--- config.mk ---
export PLATFORM = ihp-sg13g2
export DESIGN_NAME = cs_merge_stage
export DESIGN_NICKNAME = d
export VERILOG_FILES = /design/src/rtl/cs_merge_pkg.sv /design/src/rtl/cs_chunk_add.sv /design/src/rtl/cs_merge_stage.sv
export SDC_FILE = /design/constraint.sdc
export NUM_CORES = 1
export LEC_CHECK = 0
export BUFFER_PORTS_ARGS = -buffer_cell sg13g2_buf_2
export CAP_MARGIN = 20
export CORE_MARGIN = 25
export CORE_UTILIZATION = 50
export DETAILED_ROUTE_END_ITERATION = 7
export GPL_ROUTABILITY_DRIVEN = 0
export GPL_TIMING_DRIVEN = 0
export PLACE_DENSITY = 0.73
export SYNTH_ARGS = -nofsm -noshare
export SYNTH_HDL_FRONTEND = slang
export SYNTH_SLANG_ARGS = --single-unit
--- constraint.sdc ---
create_clock -name clk -period 4.05 [get_ports clk]
set_clock_uncertainty 0.2 [all_clocks]
set_input_delay 0.6075 -clock clk [delete_from_list [all_inputs] [get_ports clk]]
set_output_delay 0.6075 -clock clk [all_outputs]
set_load 0.03 [all_outputs]
--- src/rtl/cs_merge_pkg.sv ---
// ---------------------------------------------------------------------------
// cs_merge_pkg
// Shared definitions for the carry-save merge stage: FSM state encoding and
// the default geometry / correction constant used by cs_merge_stage and
// cs_chunk_add.
// ---------------------------------------------------------------------------
package cs_merge_pkg;

    typedef enum logic [1:0] {
        IDLE = 2'd0,
        BUSY = 2'd1,
        DONE = 2'd2
    } state_t;

    localparam int DEF_W          = 6;
    localparam int DEF_CHUNK      = 2;
    // Unsigned arrays need no correction; the 3x3 signed multiplier
    // instance overrides this with 6'h28.
    localparam int DEF_CORR_CONST = 0;

endpackage

--- src/rtl/cs_chunk_add.sv ---
// ---------------------------------------------------------------------------
// cs_chunk_add
// Purely combinational CHUNK-bit ripple-carry adder used to resolve one
// chunk of the carry-save pair per cycle.
//
// Ports:
//   a, b  : CHUNK-bit operands
//   cin   : carry in from the previous chunk
//   sum   : CHUNK-bit sum
//   cout  : carry out of the chunk MSB
// ---------------------------------------------------------------------------
module cs_chunk_add
    import cs_merge_pkg::*;
#(
    parameter int CHUNK = DEF_CHUNK
) (
    input  logic [CHUNK-1:0] a,
    input  logic [CHUNK-1:0] b,
    input  logic             cin,
    output logic [CHUNK-1:0] sum,
    output logic             cout
);

    always_comb begin
        logic carry;
        // NOTE: every output gets a default before the loop so no path
        // through this block can leave a value held, which would infer a latch.
        sum   = '0;
        carry = cin;
        for (int i = 0; i < CHUNK; i++) begin
            sum[i] = a[i] ^ b[i] ^ carry;
            carry  = (a[i] & b[i]) | (carry & (a[i] ^ b[i]));
        end
        cout = carry;
    end

endmodule

--- src/rtl/cs_merge_stage.sv ---
// ---------------------------------------------------------------------------
// cs_merge_stage
// Resolves a carry-save (sum, carry) pair from a multiplier array into a
// two's-complement product. On acceptance the pair and CORR_CONST are folded
// by one 3:2 row into registered S/C; the S+C addition is then done CHUNK
// bits per cycle over W/CHUNK cycles, and the result is held until consumed.
//
// Ports:
//   clk       : clock, rising edge
//   rst       : synchronous active-high reset
//   in_valid  : upstream pair valid
//   in_ready  : stage accepts a pair this cycle (IDLE only)
//   in_sum    : W-bit sum vector
//   in_carry  : W-bit carry vector, already weight-aligned
//   out_valid : out_prod holds a result
//   out_ready : downstream consumes the result
//   out_prod  : (in_sum + in_carry + CORR_CONST) mod 2^W
//   busy      : high while resolving chunks
//   out_cout  : carry out of the final chunk (only with CS_MERGE_COUT_EN)
//
// Build option: define CS_MERGE_COUT_EN to add the out_cout port.
// ---------------------------------------------------------------------------
module cs_merge_stage
    import cs_merge_pkg::*;
#(
    parameter int           W          = DEF_W,
    parameter int           CHUNK      = DEF_CHUNK,
    parameter logic [W-1:0] CORR_CONST = W'(DEF_CORR_CONST)
) (
    input  logic         clk,
    input  logic         rst,
    input  logic         in_valid,
    output logic         in_ready,
    input  logic [W-1:0] in_sum,
    input  logic [W-1:0] in_carry,
    output logic         out_valid,
    input  logic         out_ready,
    output logic [W-1:0] out_prod,
    output logic         busy
`ifdef CS_MERGE_COUT_EN
    ,
    output logic         out_cout
`endif
);

    localparam int            NCHUNK = W / CHUNK;
    localparam int            KW     = (NCHUNK > 1) ? $clog2(NCHUNK) : 1;
    localparam logic [KW-1:0] K_LAST = KW'(NCHUNK - 1);

    state_t             state;
    logic [W-1:0]       s_q;
    logic [W-1:0]       c_q;
    logic [W-1:0]       prod_q;
    logic [KW-1:0]      k_q;
    logic               carry_q;
    logic               in_ready_q;
    logic               out_valid_q;
    logic               busy_q;

    // 3:2 compression of the incoming pair with the correction constant.
    // The majority term moves up one weight; its MSB carry has weight 2^W
    // and is dropped because the result is mod 2^W.
    logic [W-1:0]       csa_s;
    logic [W-1:0]       csa_maj;
    logic [W-1:0]       csa_c;

    assign csa_s   = in_sum ^ in_carry ^ CORR_CONST;
    assign csa_maj = (in_sum & in_carry) | (in_sum & CORR_CONST) | (in_carry & CORR_CONST);
    assign csa_c   = csa_maj << 1;

    logic [CHUNK-1:0]   a_chunk;
    logic [CHUNK-1:0]   b_chunk;
    logic [CHUNK-1:0]   add_sum;
    logic               add_cout;

    assign a_chunk = s_q[k_q*CHUNK +: CHUNK];
    assign b_chunk = c_q[k_q*CHUNK +: CHUNK];

    cs_chunk_add #(
        .CHUNK (CHUNK)
    ) u_chunk_add (
        .a    (a_chunk),
        .b    (b_chunk),
        .cin  (carry_q),
        .sum  (add_sum),
        .cout (add_cout)
    );

    // NOTE: all state updates use non-blocking assignments so every register
    // samples pre-edge values; reset is checked first inside the clocked
    // block, making it synchronous.
    always_ff @(posedge clk) begin
        if (rst) begin
            state       <= IDLE;
            s_q         <= '0;
            c_q         <= '0;
            prod_q      <= '0;
            k_q         <= '0;
            carry_q     <= 1'b0;
            in_ready_q  <= 1'b1;
            out_valid_q <= 1'b0;
            busy_q      <= 1'b0;
        end else begin
            case (state)
                IDLE: begin
                    if (in_valid && in_ready_q) begin
                        s_q        <= csa_s;
                        c_q        <= csa_c;
                        k_q        <= '0;
                        carry_q    <= 1'b0;
                        in_ready_q <= 1'b0;
                        busy_q     <= 1'b1;
                        state      <= BUSY;
                    end
                end
                BUSY: begin
                    prod_q[k_q*CHUNK +: CHUNK] <= add_sum;
                    carry_q                    <= add_cout;
                    k_q                        <= k_q + 1'b1;
                    if (k_q == K_LAST) begin
                        busy_q      <= 1'b0;
                        out_valid_q <= 1'b1;
                        state       <= DONE;
                    end
                end
                DONE: begin
                    // in_ready rises only once IDLE is reached, so nothing is
                    // accepted in the handshake cycle itself.
                    if (out_ready) begin
                        out_valid_q <= 1'b0;
                        in_ready_q  <= 1'b1;
                        state       <= IDLE;
                    end
                end
                default: begin
                    out_valid_q <= 1'b0;
                    busy_q      <= 1'b0;
                    in_ready_q  <= 1'b1;
                    state       <= IDLE;
                end
            endcase
        end
    end

    assign in_ready  = in_ready_q;
    assign out_valid = out_valid_q;
    assign out_prod  = prod_q;
    assign busy      = busy_q;

`ifdef CS_MERGE_COUT_EN
    // After the last chunk the carry register holds the final carry out and
    // stays put through DONE.
    assign out_cout = carry_q;
`endif

endmodule

==> results of run 1 <==
## metrics by stage
stage                     power [mW]  setup slack (ns)  cells  utilization  cell area (um^2)
after floorplan                0.405              2.64    184            -              2720
after global placement         0.423              2.44    208        0.612              2940
after detailed placement       0.428              2.34    216        0.624              3000
after CTS                      0.527              2.36    224        0.642              3080
after global routing           0.545              2.25    224        0.642              3080
final                          0.523              2.36    224        0.642              3080
## kinds of logic after synthesis
group | after synthesis | share of synthesized area
DFF | 25 | 0.481
other | 1 | 0.00285
AOI/OAI and AO/OA | 29 | 0.110
muxes | 3 | 0.0228
and+or+nand+nor | 81 | 0.283
xor gates and xnor gates | 8 | 0.0456
buffers and inverters | 13 | 0.0549
## power breakdown
| group | internal, mW | switching (mW) | total (mW) |
|---|---|---|---|
| clock network | 0.0478 | 0.0524 | 0.100 |
| registers | 0.349 | 0.00509 | 0.354 |
| logic | 0.0304 | 0.0384 | 0.0688 |
## path summary, 6_finish.rpt
kind | from | endpoint | depth (start not counted)
setup / recovery | k_q[0]$_SDFFE_PP0P_ | out_prod[5]$_SDFFE_PP0P_ | 7
setup reg to reg | k_q[0]$_SDFFE_PP0P_ | out_prod[5]$_SDFFE_PP0P_ | 7
hold reg to reg | out_valid$_SDFFE_PP0P_ | out_valid$_SDFFE_PP0P_ | 2
hold / removal | out_valid$_SDFFE_PP0P_ | out_valid$_SDFFE_PP0P_ | 2
## critical path, stage by stage, from the launching register on
cell and delay [ns]:
dfrbpq_1 0.24, buf_16 0.10, buf_1 0.16, mux2_1 0.20, a22oi_1 0.16, xor2_1 0.27
nand4_1 0.18, nand3_1 0.07
## sequential cells by signal, summed over array words and instances (netlist names)
name	count
in_ready	1
c_q	5
out_valid	1
s_q	6
carry_q	1
out_prod	6
busy	1
state	2
k_q	2
## routing by layer
layer	up-vias	routed length, um	GRT usage
Metal1	666	-	-
Metal2	517	2450	0.114
Metal3	24	1980	0.0714
Metal4	0	108	0
Metal5	-	0	0
## cell type report
class	instances	area share
flip-flops and latches	25	0.397
multi-input cells	121	0.381
repair buffers	32	0.0894
tie cells	25	0.0588
plain buffers	8	0.0365
clock buffers	5	0.0235
inverters	5	0.00882
clock inverters	3	0.00529
## cell usage in the layout (no fill, tap or decap), types with 4 or more instances in the layout
master,n
buf_2,25
dfrbpq_1,25
tiehi,25
nor2_1,22
a21oi_1,15
buf_1,12
nand3_1,11
nand2_1,10
inv_1,8
o21ai_1,8
nor3_1,8
xor2_1,7
buf_4,6
and2_1,6
nor2b_1,5
nand2b_1,4
or2_1,4
a22oi_1,4
==> flow_summary_export.csv, run 1 <==
group,metric,value,unit
run_status,status,"completed",
synth,syn_inst,160,
sta,rsz0062_at_grt,"false",
clock_network,cts_sinks,25,
die,row_count,18,
sta,fmax,593,MHz
final_layout,drive_above_1_share,0.165,
detailed_routing,first_pass_iters,4,
setup_path,worstSetupEndpointType,"flop",
die,core_area,4800,um^2
synth,synth_common_cells,"dfrbpq_1 (25), nor2_1 (22), a21oi_1 (15)",
final_layout,multi_input_area,1170,um^2
die,num_io_pins,25,
die,die_area,14700,um^2
sta,worst_pin_slew,0.264,ns
flow_run,cap_violations,0,
detailed_routing,drc,0,
sta,period_share,0.416,
final_layout,antenna_cells,0,
sta,finalMaxSlewViolations,0,
clock_network,cts.hold.buffers_added,0,
place,dp_hpwl,3740,um
die,n_tap_cell,0,
synth,yosysSeqAreaShare,0.481,
synth,yosys.area.top_type,"dfrbpq_1",
setup_path,crit_fanout,8,
clock_network,cts-resized-gates,0,
detailed_routing,wl_per_cell,20.2,um
sta,setup_viol,0,
clock_network,cts_tree,"built",
detailed_routing,drt-vias-per-instance,5.39,
die,fp.dieW,121,um
sta,slew_headroom,0.895,
setup_path,crit_type,"reg2reg",
global_routing,antenna_found_initial,0,
min_path,hold_class,"reg2reg",
sta,fin_crit,1.69,ns
clock_network,clockBufferDepth,2,
detailed_routing,drt-total-wl,4530,um
synth,postSynthAreaPerCell,15.9,um^2
global_routing,grt_max_degree,9,
synth,synthesis.area,2550,um^2
setup_path,crit_arrival,1.56,ns
synth,ys_warn_count,1,
clock_network,clock_latency,0.19,ns
sta,setup_tns,0,ns
global_routing,overflow,0,
detailed_routing,drt-initial-drc-count,41,
setup_path,worstSetupStartpointType,"flop",
setup_path,rrSetupSlack,2.36,ns
global_routing,grt_use_total,0.0452,
place,port-buffer-count,24,
sta,hold_viol,0,
die,initial_core_util,0.530,
pwr,power.density,170,nW/um^2
synth,yosys-top-cells-area,"dfrbpq_1 (48%), nor2_1 (6.3%), a21oi_1 (5.3%)",
clock_network,root_buffer,"buf_4",
detailed_routing,drtAntennaViolNets,0,
detailed_routing,dr_total_vias,1207,
clock_network,cts_buffers,5,
sta,fanout_violations,0,
final_layout,area_growth,21.2,%
die,die_height,121,um
clock_network,path_clk_slew,0.05,ns
final_layout,fillers,269,
synth,synth_top_area_frac,0.481,
pwr,ir_drop,2450,uV
global_routing,grt_pass1_vias,1233,
synth,ys.flop_type,"dfrbpq_1",
synth,synth-seq-cells,25,
synth,post-synth-top-count-cell,"dfrbpq_1",
sta,whs,0.108,ns
synth,synth.distinct_cells,33,
final_layout,register_area,1220,um^2
setup_path,worst_ep_required_time,3.92,ns
final_layout,layout.nets,239,
clock_network,post-cts-setup-buffer-count,0,
clock_network,h-tree-depth,2,
pwr,p_leak,118,nW
global_routing,grt_pass1_wl,7320,um
No activity file was read; power rests on OpenSTA's default activity.
==> run 2: changes to the inputs <==
Settings changed: ABC_AREA set to 1, PLACE_DENSITY 0.73 to 0.74.
Clock period 4.05 ns to 1.65 ns, I/O delays scaled along.
==> flow_summary_export.csv, run 2 <==
group,metric,value,unit
sta,setup_tns,0,ns
synth,yosys-top-cells-area,"dfrbpq_1 (54%), a21oi_1 (9.6%), o21ai_1 (6.4%)",
final_layout,register_area,1220,um^2
sta,fanout_violations,0,
die,die_height,117,um
final_layout,layout.nets,220,
place,dp_hpwl,3370,um
global_routing,grt_pass1_wl,6720,um
clock_network,clock_latency,0.20,ns
detailed_routing,first_pass_iters,4,
die,core_area,4290,um^2
setup_path,worstReg2RegStart,"k_q[0]$_SDFFE_PP0P_",
setup_path,rrSetupSlack,0.26,ns
synth,yosys.area.top_type,"dfrbpq_1",
min_path,min_from,"in_sum[2]",
detailed_routing,drt-total-wl,4240,um
synth,yosysSeqAreaShare,0.543,
synth,ys_warn_count,1,
min_path,whs_endpoint,"c_q[3]$_SDFFE_PP0P_",
final_layout,mostFrequentLayoutCells,"buf_2 (29), dfrbpq_1 (25), tiehi (25)",
run_status,status,"completed",
synth,postSynthAreaPerCell,15.7,um^2
pwr,p_leak,103,nW
setup_path,worst_ep_required_time,1.54,ns
synth,ys.flop_type,"dfrbpq_1",
global_routing,grt_pass1_vias,1101,
place,port-buffer-count,24,
sta,setup_viol,0,
sta,slew_headroom,0.905,
sta,fin_ws,0.265,ns
sta,fin_crit,1.39,ns
setup_path,r2r-end,"carry_q$_SDFFE_PP0P_",
die,initial_core_util,0.526,
global_routing,grt_use_total,0.0445,
detailed_routing,drt-initial-drc-count,58,
die,n_tap_cell,0,
clock_network,cts_buffers,5,
min_path,hold_class,"in2reg",
final_layout,layout_commonest_cell,"buf_2",
pwr,power.density,451,nW/um^2
flow_run,cap_violations,0,
global_routing,overflow,0,
synth,synth_top_area_frac,0.543,
setup_path,worstSetupStartpointType,"flop",
detailed_routing,dr_total_vias,1089,
sta,worst_pin_slew,0.237,ns
clock_network,cts_tree,"built",
synth,synthesis.area,2260,um^2
sta,fmax,722,MHz
detailed_routing,drt-vias-per-instance,5.31,
clock_network,path_clk_slew,0.07,ns
setup_path,r2r_cells,10,
final_layout,drive_above_1_share,0.161,
synth,synth-seq-cells,25,
final_layout,fillers,244,
clock_network,root_buffer,"buf_2",
detailed_routing,wl_per_cell,20.7,um
global_routing,grt_max_degree,9,
final_layout,area_growth,22.1,%
clock_network,post-cts-setup-buffer-count,0,
synth,post-synth-top-count-cell,"dfrbpq_1",
sta,finalMaxSlewViolations,0,
final_layout,multi_input_area,925,um^2
clock_network,h-tree-depth,2,
detailed_routing,drc,0,
die,die_area,13700,um^2
sta,rsz0062_at_grt,"false",
die,num_io_pins,25,
min_path,whs_path_depth,3,
pwr,ir_drop,5440,uV
global_routing,antenna_found_initial,0,
die,fp.dieW,117,um
synth,synth.distinct_cells,18,
setup_path,crit_fanout,8,
setup_path,cp-startpoint,"k_q[0]$_SDFFE_PP0P_",
sta,period_share,0.839,
setup_path,crit_type,"reg2reg",
clock_network,cts_sinks,25,
setup_path,crit_arrival,1.27,ns
die,row_count,17,
clock_network,clockBufferDepth,2,
place,dp_slack,0.288,ns
synth,syn_inst,144,
final_layout,antenna_cells,0,
synth,synth_common_cells,"dfrbpq_1 (25), a21oi_1 (24), nand2_1 (19)",
sta,hold_viol,0,
detailed_routing,drtAntennaViolNets,0,
setup_path,worstSetupEndpointType,"flop",
-- run 2: per-stage QoR --
step           hold WS, ns  cell area, um^2  utilization  power, mW  cells
6_report            0.0316             2760        0.643       1.24    205
5_1_grt            0.00574             2760        0.643       1.30    205
4_1_cts             0.0159             2760        0.643       1.25    205
3_5_place_dp        0.0856             2680        0.625       1.06    196
3_3_place_gp        0.0847             2650        0.618       1.06    192
2_1_floorplan       0.0654             2430            -       1.01    168
-- run 2: cell families after synthesis --
kind of cell              Yosys count  share of synthesized area
AOI/OAI and AO/OA                  42                      0.174
xor gates and xnor gates            7                     0.0450
buffers and inverters              16                     0.0442
DFF                                25                      0.543
other                               1                    0.00322
and+or+nand+nor                    53                      0.191
-- run 2: report_power, final --
part / total (mW) / internal (mW) / switching [mW]
Clock: 0.190 / 0.0663 / 0.124
Sequential: 0.887 / 0.868 / 0.0188
Combinational: 0.165 / 0.0654 / 0.0998
Total: 1.24 / 1.00 / 0.242
-- run 2: worst max-delay path by stage --
stage | to | slack [ns]
after floorplan | carry_q$_SDFFE_PP0P_ | 0.45
after global placement | out_prod[1]$_SDFFE_PP0P_ | 0.31
after global routing | carry_q$_SDFFE_PP0P_ | 0.12
after detailed placement | c_q[2]$_SDFFE_PP0P_ | 0.29
final | carry_q$_SDFFE_PP0P_ | 0.26
after CTS | carry_q$_SDFFE_PP0P_ | 0.27
-- run 2: layer usage --
| metal | global-route usage | routed length (um) |
|---|---|---|
| Metal5 | 0 | 0 |
| Metal4 | 0 | 106 |
| Metal2 | 0.118 | 2390 |
| Metal3 | 0.0660 | 1740 |
-- run 2: critical path, cell delays in order, from the launching register on --
cell and delay, ns:
dfrbpq_1 0.30, nor2_2 0.11, inv_1 0.09, nor2b_2 0.05, nor2_1 0.08, xnor2_1 0.12, nor2b_1 0.13, nor2b_1 0.05
nor2b_1 0.06, nor2b_1 0.04, nor2b_1 0.05
-- run 2: cell type report --
| class | count | area share |
|---|---|---|
| plain buffers | 4 | 0.0105 |
| flip-flops and latches | 25 | 0.444 |
| multi-input cells | 102 | 0.336 |
| tie cells | 25 | 0.0658 |
| clock buffers | 5 | 0.0165 |
| repair buffers | 29 | 0.0955 |
| clock inverters | 3 | 0.00592 |
| inverters | 12 | 0.0257 |
-- run 2: what timing repair did --
action / in CTS / in global routing
hold buffers: 1 / 0
hold endpoints to repair: 1 / 0
gates resized for setup: 0 / 0
==> run 3: changes to the inputs <==
Clock period 1.65 ns to 1.4 ns, I/O delays scaled along.
==> flow_summary_export.csv, run 3 (synthesis gave the netlist of run 2 again) <==
group,metric,value,unit
run_status,status,"completed",
setup_path,crit_buf_inv,5,
die,num_io_pins,25,
sta,setup_viol,0,
sta,fin_ws,0.0627,ns
global_routing,antenna_found_initial,0,
sta,fin_crit,1.34,ns
global_routing,overflow,0,
global_routing,grt_max_degree,9,
die,initial_core_util,0.526,
detailed_routing,drt-vias-per-instance,5.25,
flow_run,cap_violations,0,
die,core_area,4290,um^2
sta,slew_headroom,0.922,
clock_network,cts_buffers,5,
sta,fanout_violations,0,
final_layout,mostFrequentLayoutCells,"buf_2 (31), tiehi (25), dfrbpq_1 (23)",
final_layout,layout_commonest_cell,"buf_2",
pwr,p_leak,99.4,nW
detailed_routing,drt-initial-drc-count,62,
clock_network,cts_sinks,25,
detailed_routing,wl_per_cell,20.4,um
final_layout,post-route-util,0.667,
setup_path,path_delay_family,"buffers and inverters",
clock_network,h-tree-depth,2,
setup_path,slowest_delay,0.36,ns
sta,worst_pin_slew,0.196,ns
min_path,hold_class,"in2reg",
pwr,p_int,1.19,mW
clock_network,path_clk_slew,0.07,ns
detailed_routing,drt-total-wl,4310,um
die,row_count,17,
pwr,p_switching,0.289,mW
setup_path,slowest_stage,"dlygate4sd3_1",
place,dp_slack,0.0423,ns
setup_path,cpMostUsedCell,"buf_1",
pwr,p_total,1.48,mW
final_layout,drive_above_1_share,0.194,
setup_path,crit_type,"in2reg",
pwr,power_frac_comb,0.141,
sta,period_share,0.955,
setup_path,worstSetupStartpointType,"input port",
clock_network,root_buffer,"buf_2",
sta,hold_viol,0,
clock_network,clockBufferDepth,2,
setup_path,worstSetupEndpointType,"flop",
die,n_tap_cell,0,
detailed_routing,dr_total_vias,1107,
detailed_routing,first_pass_iters,4,
detailed_routing,drc,0,
clock_network,clock_latency,0.20,ns
final_layout,area_growth,26.7,%
final_layout,layout.nets,226,
pwr,swShare,0.196,
setup_path,crit_arrival,1.22,ns
die,die_area,13700,um^2
global_routing,grt_use_total,0.0449,
setup_path,worst_ep_required_time,1.29,ns
sta,setup_tns,0,ns
clock_network,cts_tree,"built",
final_layout,antenna_cells,0,
global_routing,grt_pass1_vias,1124,
place,dp_cells,196,
pwr,p_seq_frac,0.707,
pwr,power.density,517,nW/um^2
sta,fmax,748,MHz
place,port-buffer-count,24,
place,dp_hpwl,3370,um
die,fp.dieW,117,um
global_routing,grt_pass1_wl,6800,um
pwr,clkPwrFrac,0.152,
sta,finalMaxSlewViolations,0,
detailed_routing,drtAntennaViolNets,0,
die,die_height,117,um
final_layout,final_cells,211,
pwr,ir_drop,10600,uV
setup_path,crit_fanout,8,
setup_path,path_cells,"dlygate4sd3_1 > buf_2 > inv_1 > buf_1 > buf_1 > o21ai_1 > a21oi_1",
## run 3: cell count changes in the layout (fill, tap and decap cells not counted), moves of 2 or more
cell	delta
dfrbpq_2	+2
a21oi_1	-2
buf_2	+2
a21oi_2	+2
dfrbpq_1	-2
dlygate4sd3_1	+4
## run 3: worst register-to-register path, stage delays in order, from the launching register on
cell	delay, ns
dfrbpq_2	0.23
inv_4	0.04
nor2_2	0.11
inv_2	0.07
nor2b_2	0.07
nor2_1	0.06
xnor2_1	0.11
nor2b_1	0.13
nor2b_1	0.05
nor2b_1	0.06
nor2b_1	0.04
nor2b_1	0.04
## run 3: what timing repair did
action                                  4_1_cts  5_1_grt
endpoints found under the setup margin        0       15
hold endpoints to repair                      3        0
resized for setup                             0        8
hold buffers                                  5        0
setup buffers                                 0        2
## run 3: layer usage
layer   vias up  track usage  wire, um
Metal5        -            0         0
Metal4        0            0       117
Metal3       21       0.0663      1750
Metal2      484        0.120      2440
Metal1      602            -         -
## run 3: layout make-up
| cell class | count | area, um^2 |
|---|---|---|
| flip-flops and latches | 25 | 1230 |
| inverters | 12 | 72.6 |
| tie cells | 25 | 181 |
| plain buffers | 4 | 29.0 |
| clock inverters | 3 | 16.3 |
| repair buffers | 35 | 347 |
| multi-input cells | 102 | 940 |
| fillers | 233 | 1430 |
| clock buffers | 5 | 45.4 |
## run 3: worst paths after layout
check                      startpoint              endpoint  slack, ns  cells past startpoint
setup / recovery                  rst   c_q[3]$_SDFFE_PP0P_       0.06                      7
hold / removal              in_sum[1]   c_q[2]$_SDFFE_PP0P_       0.01                      3
setup reg to reg  k_q[1]$_SDFFE_PP0P_  carry_q$_SDFFE_PP0P_       0.08                     11
hold reg to reg   s_q[5]$_SDFFE_PP0P_   s_q[5]$_SDFFE_PP0P_       0.10                      2
## run 3: through the flow
stage | area (um^2) | hold WS (ns)
3_3_place_gp | 2650 | 0.0847
5_1_grt | 2860 | 0.00264
6_report | 2860 | 0.0149
4_1_cts | 2820 | 0.00324
3_5_place_dp | 2680 | 0.0856
2_1_floorplan | 2430 | 0.0654
## run 3: power by group through the flow
| stage | sequential, mW | combinational (mW) | clock, mW |
|---|---|---|---|
| after global placement | 1.06 | 0.181 | 0 |
| after global routing | 1.05 | 0.232 | 0.262 |
| after detailed placement | 1.06 | 0.191 | 0 |
| after floorplan | 1.07 | 0.115 | 0 |
| final | 1.05 | 0.208 | 0.225 |
| after CTS | 1.04 | 0.201 | 0.235 |
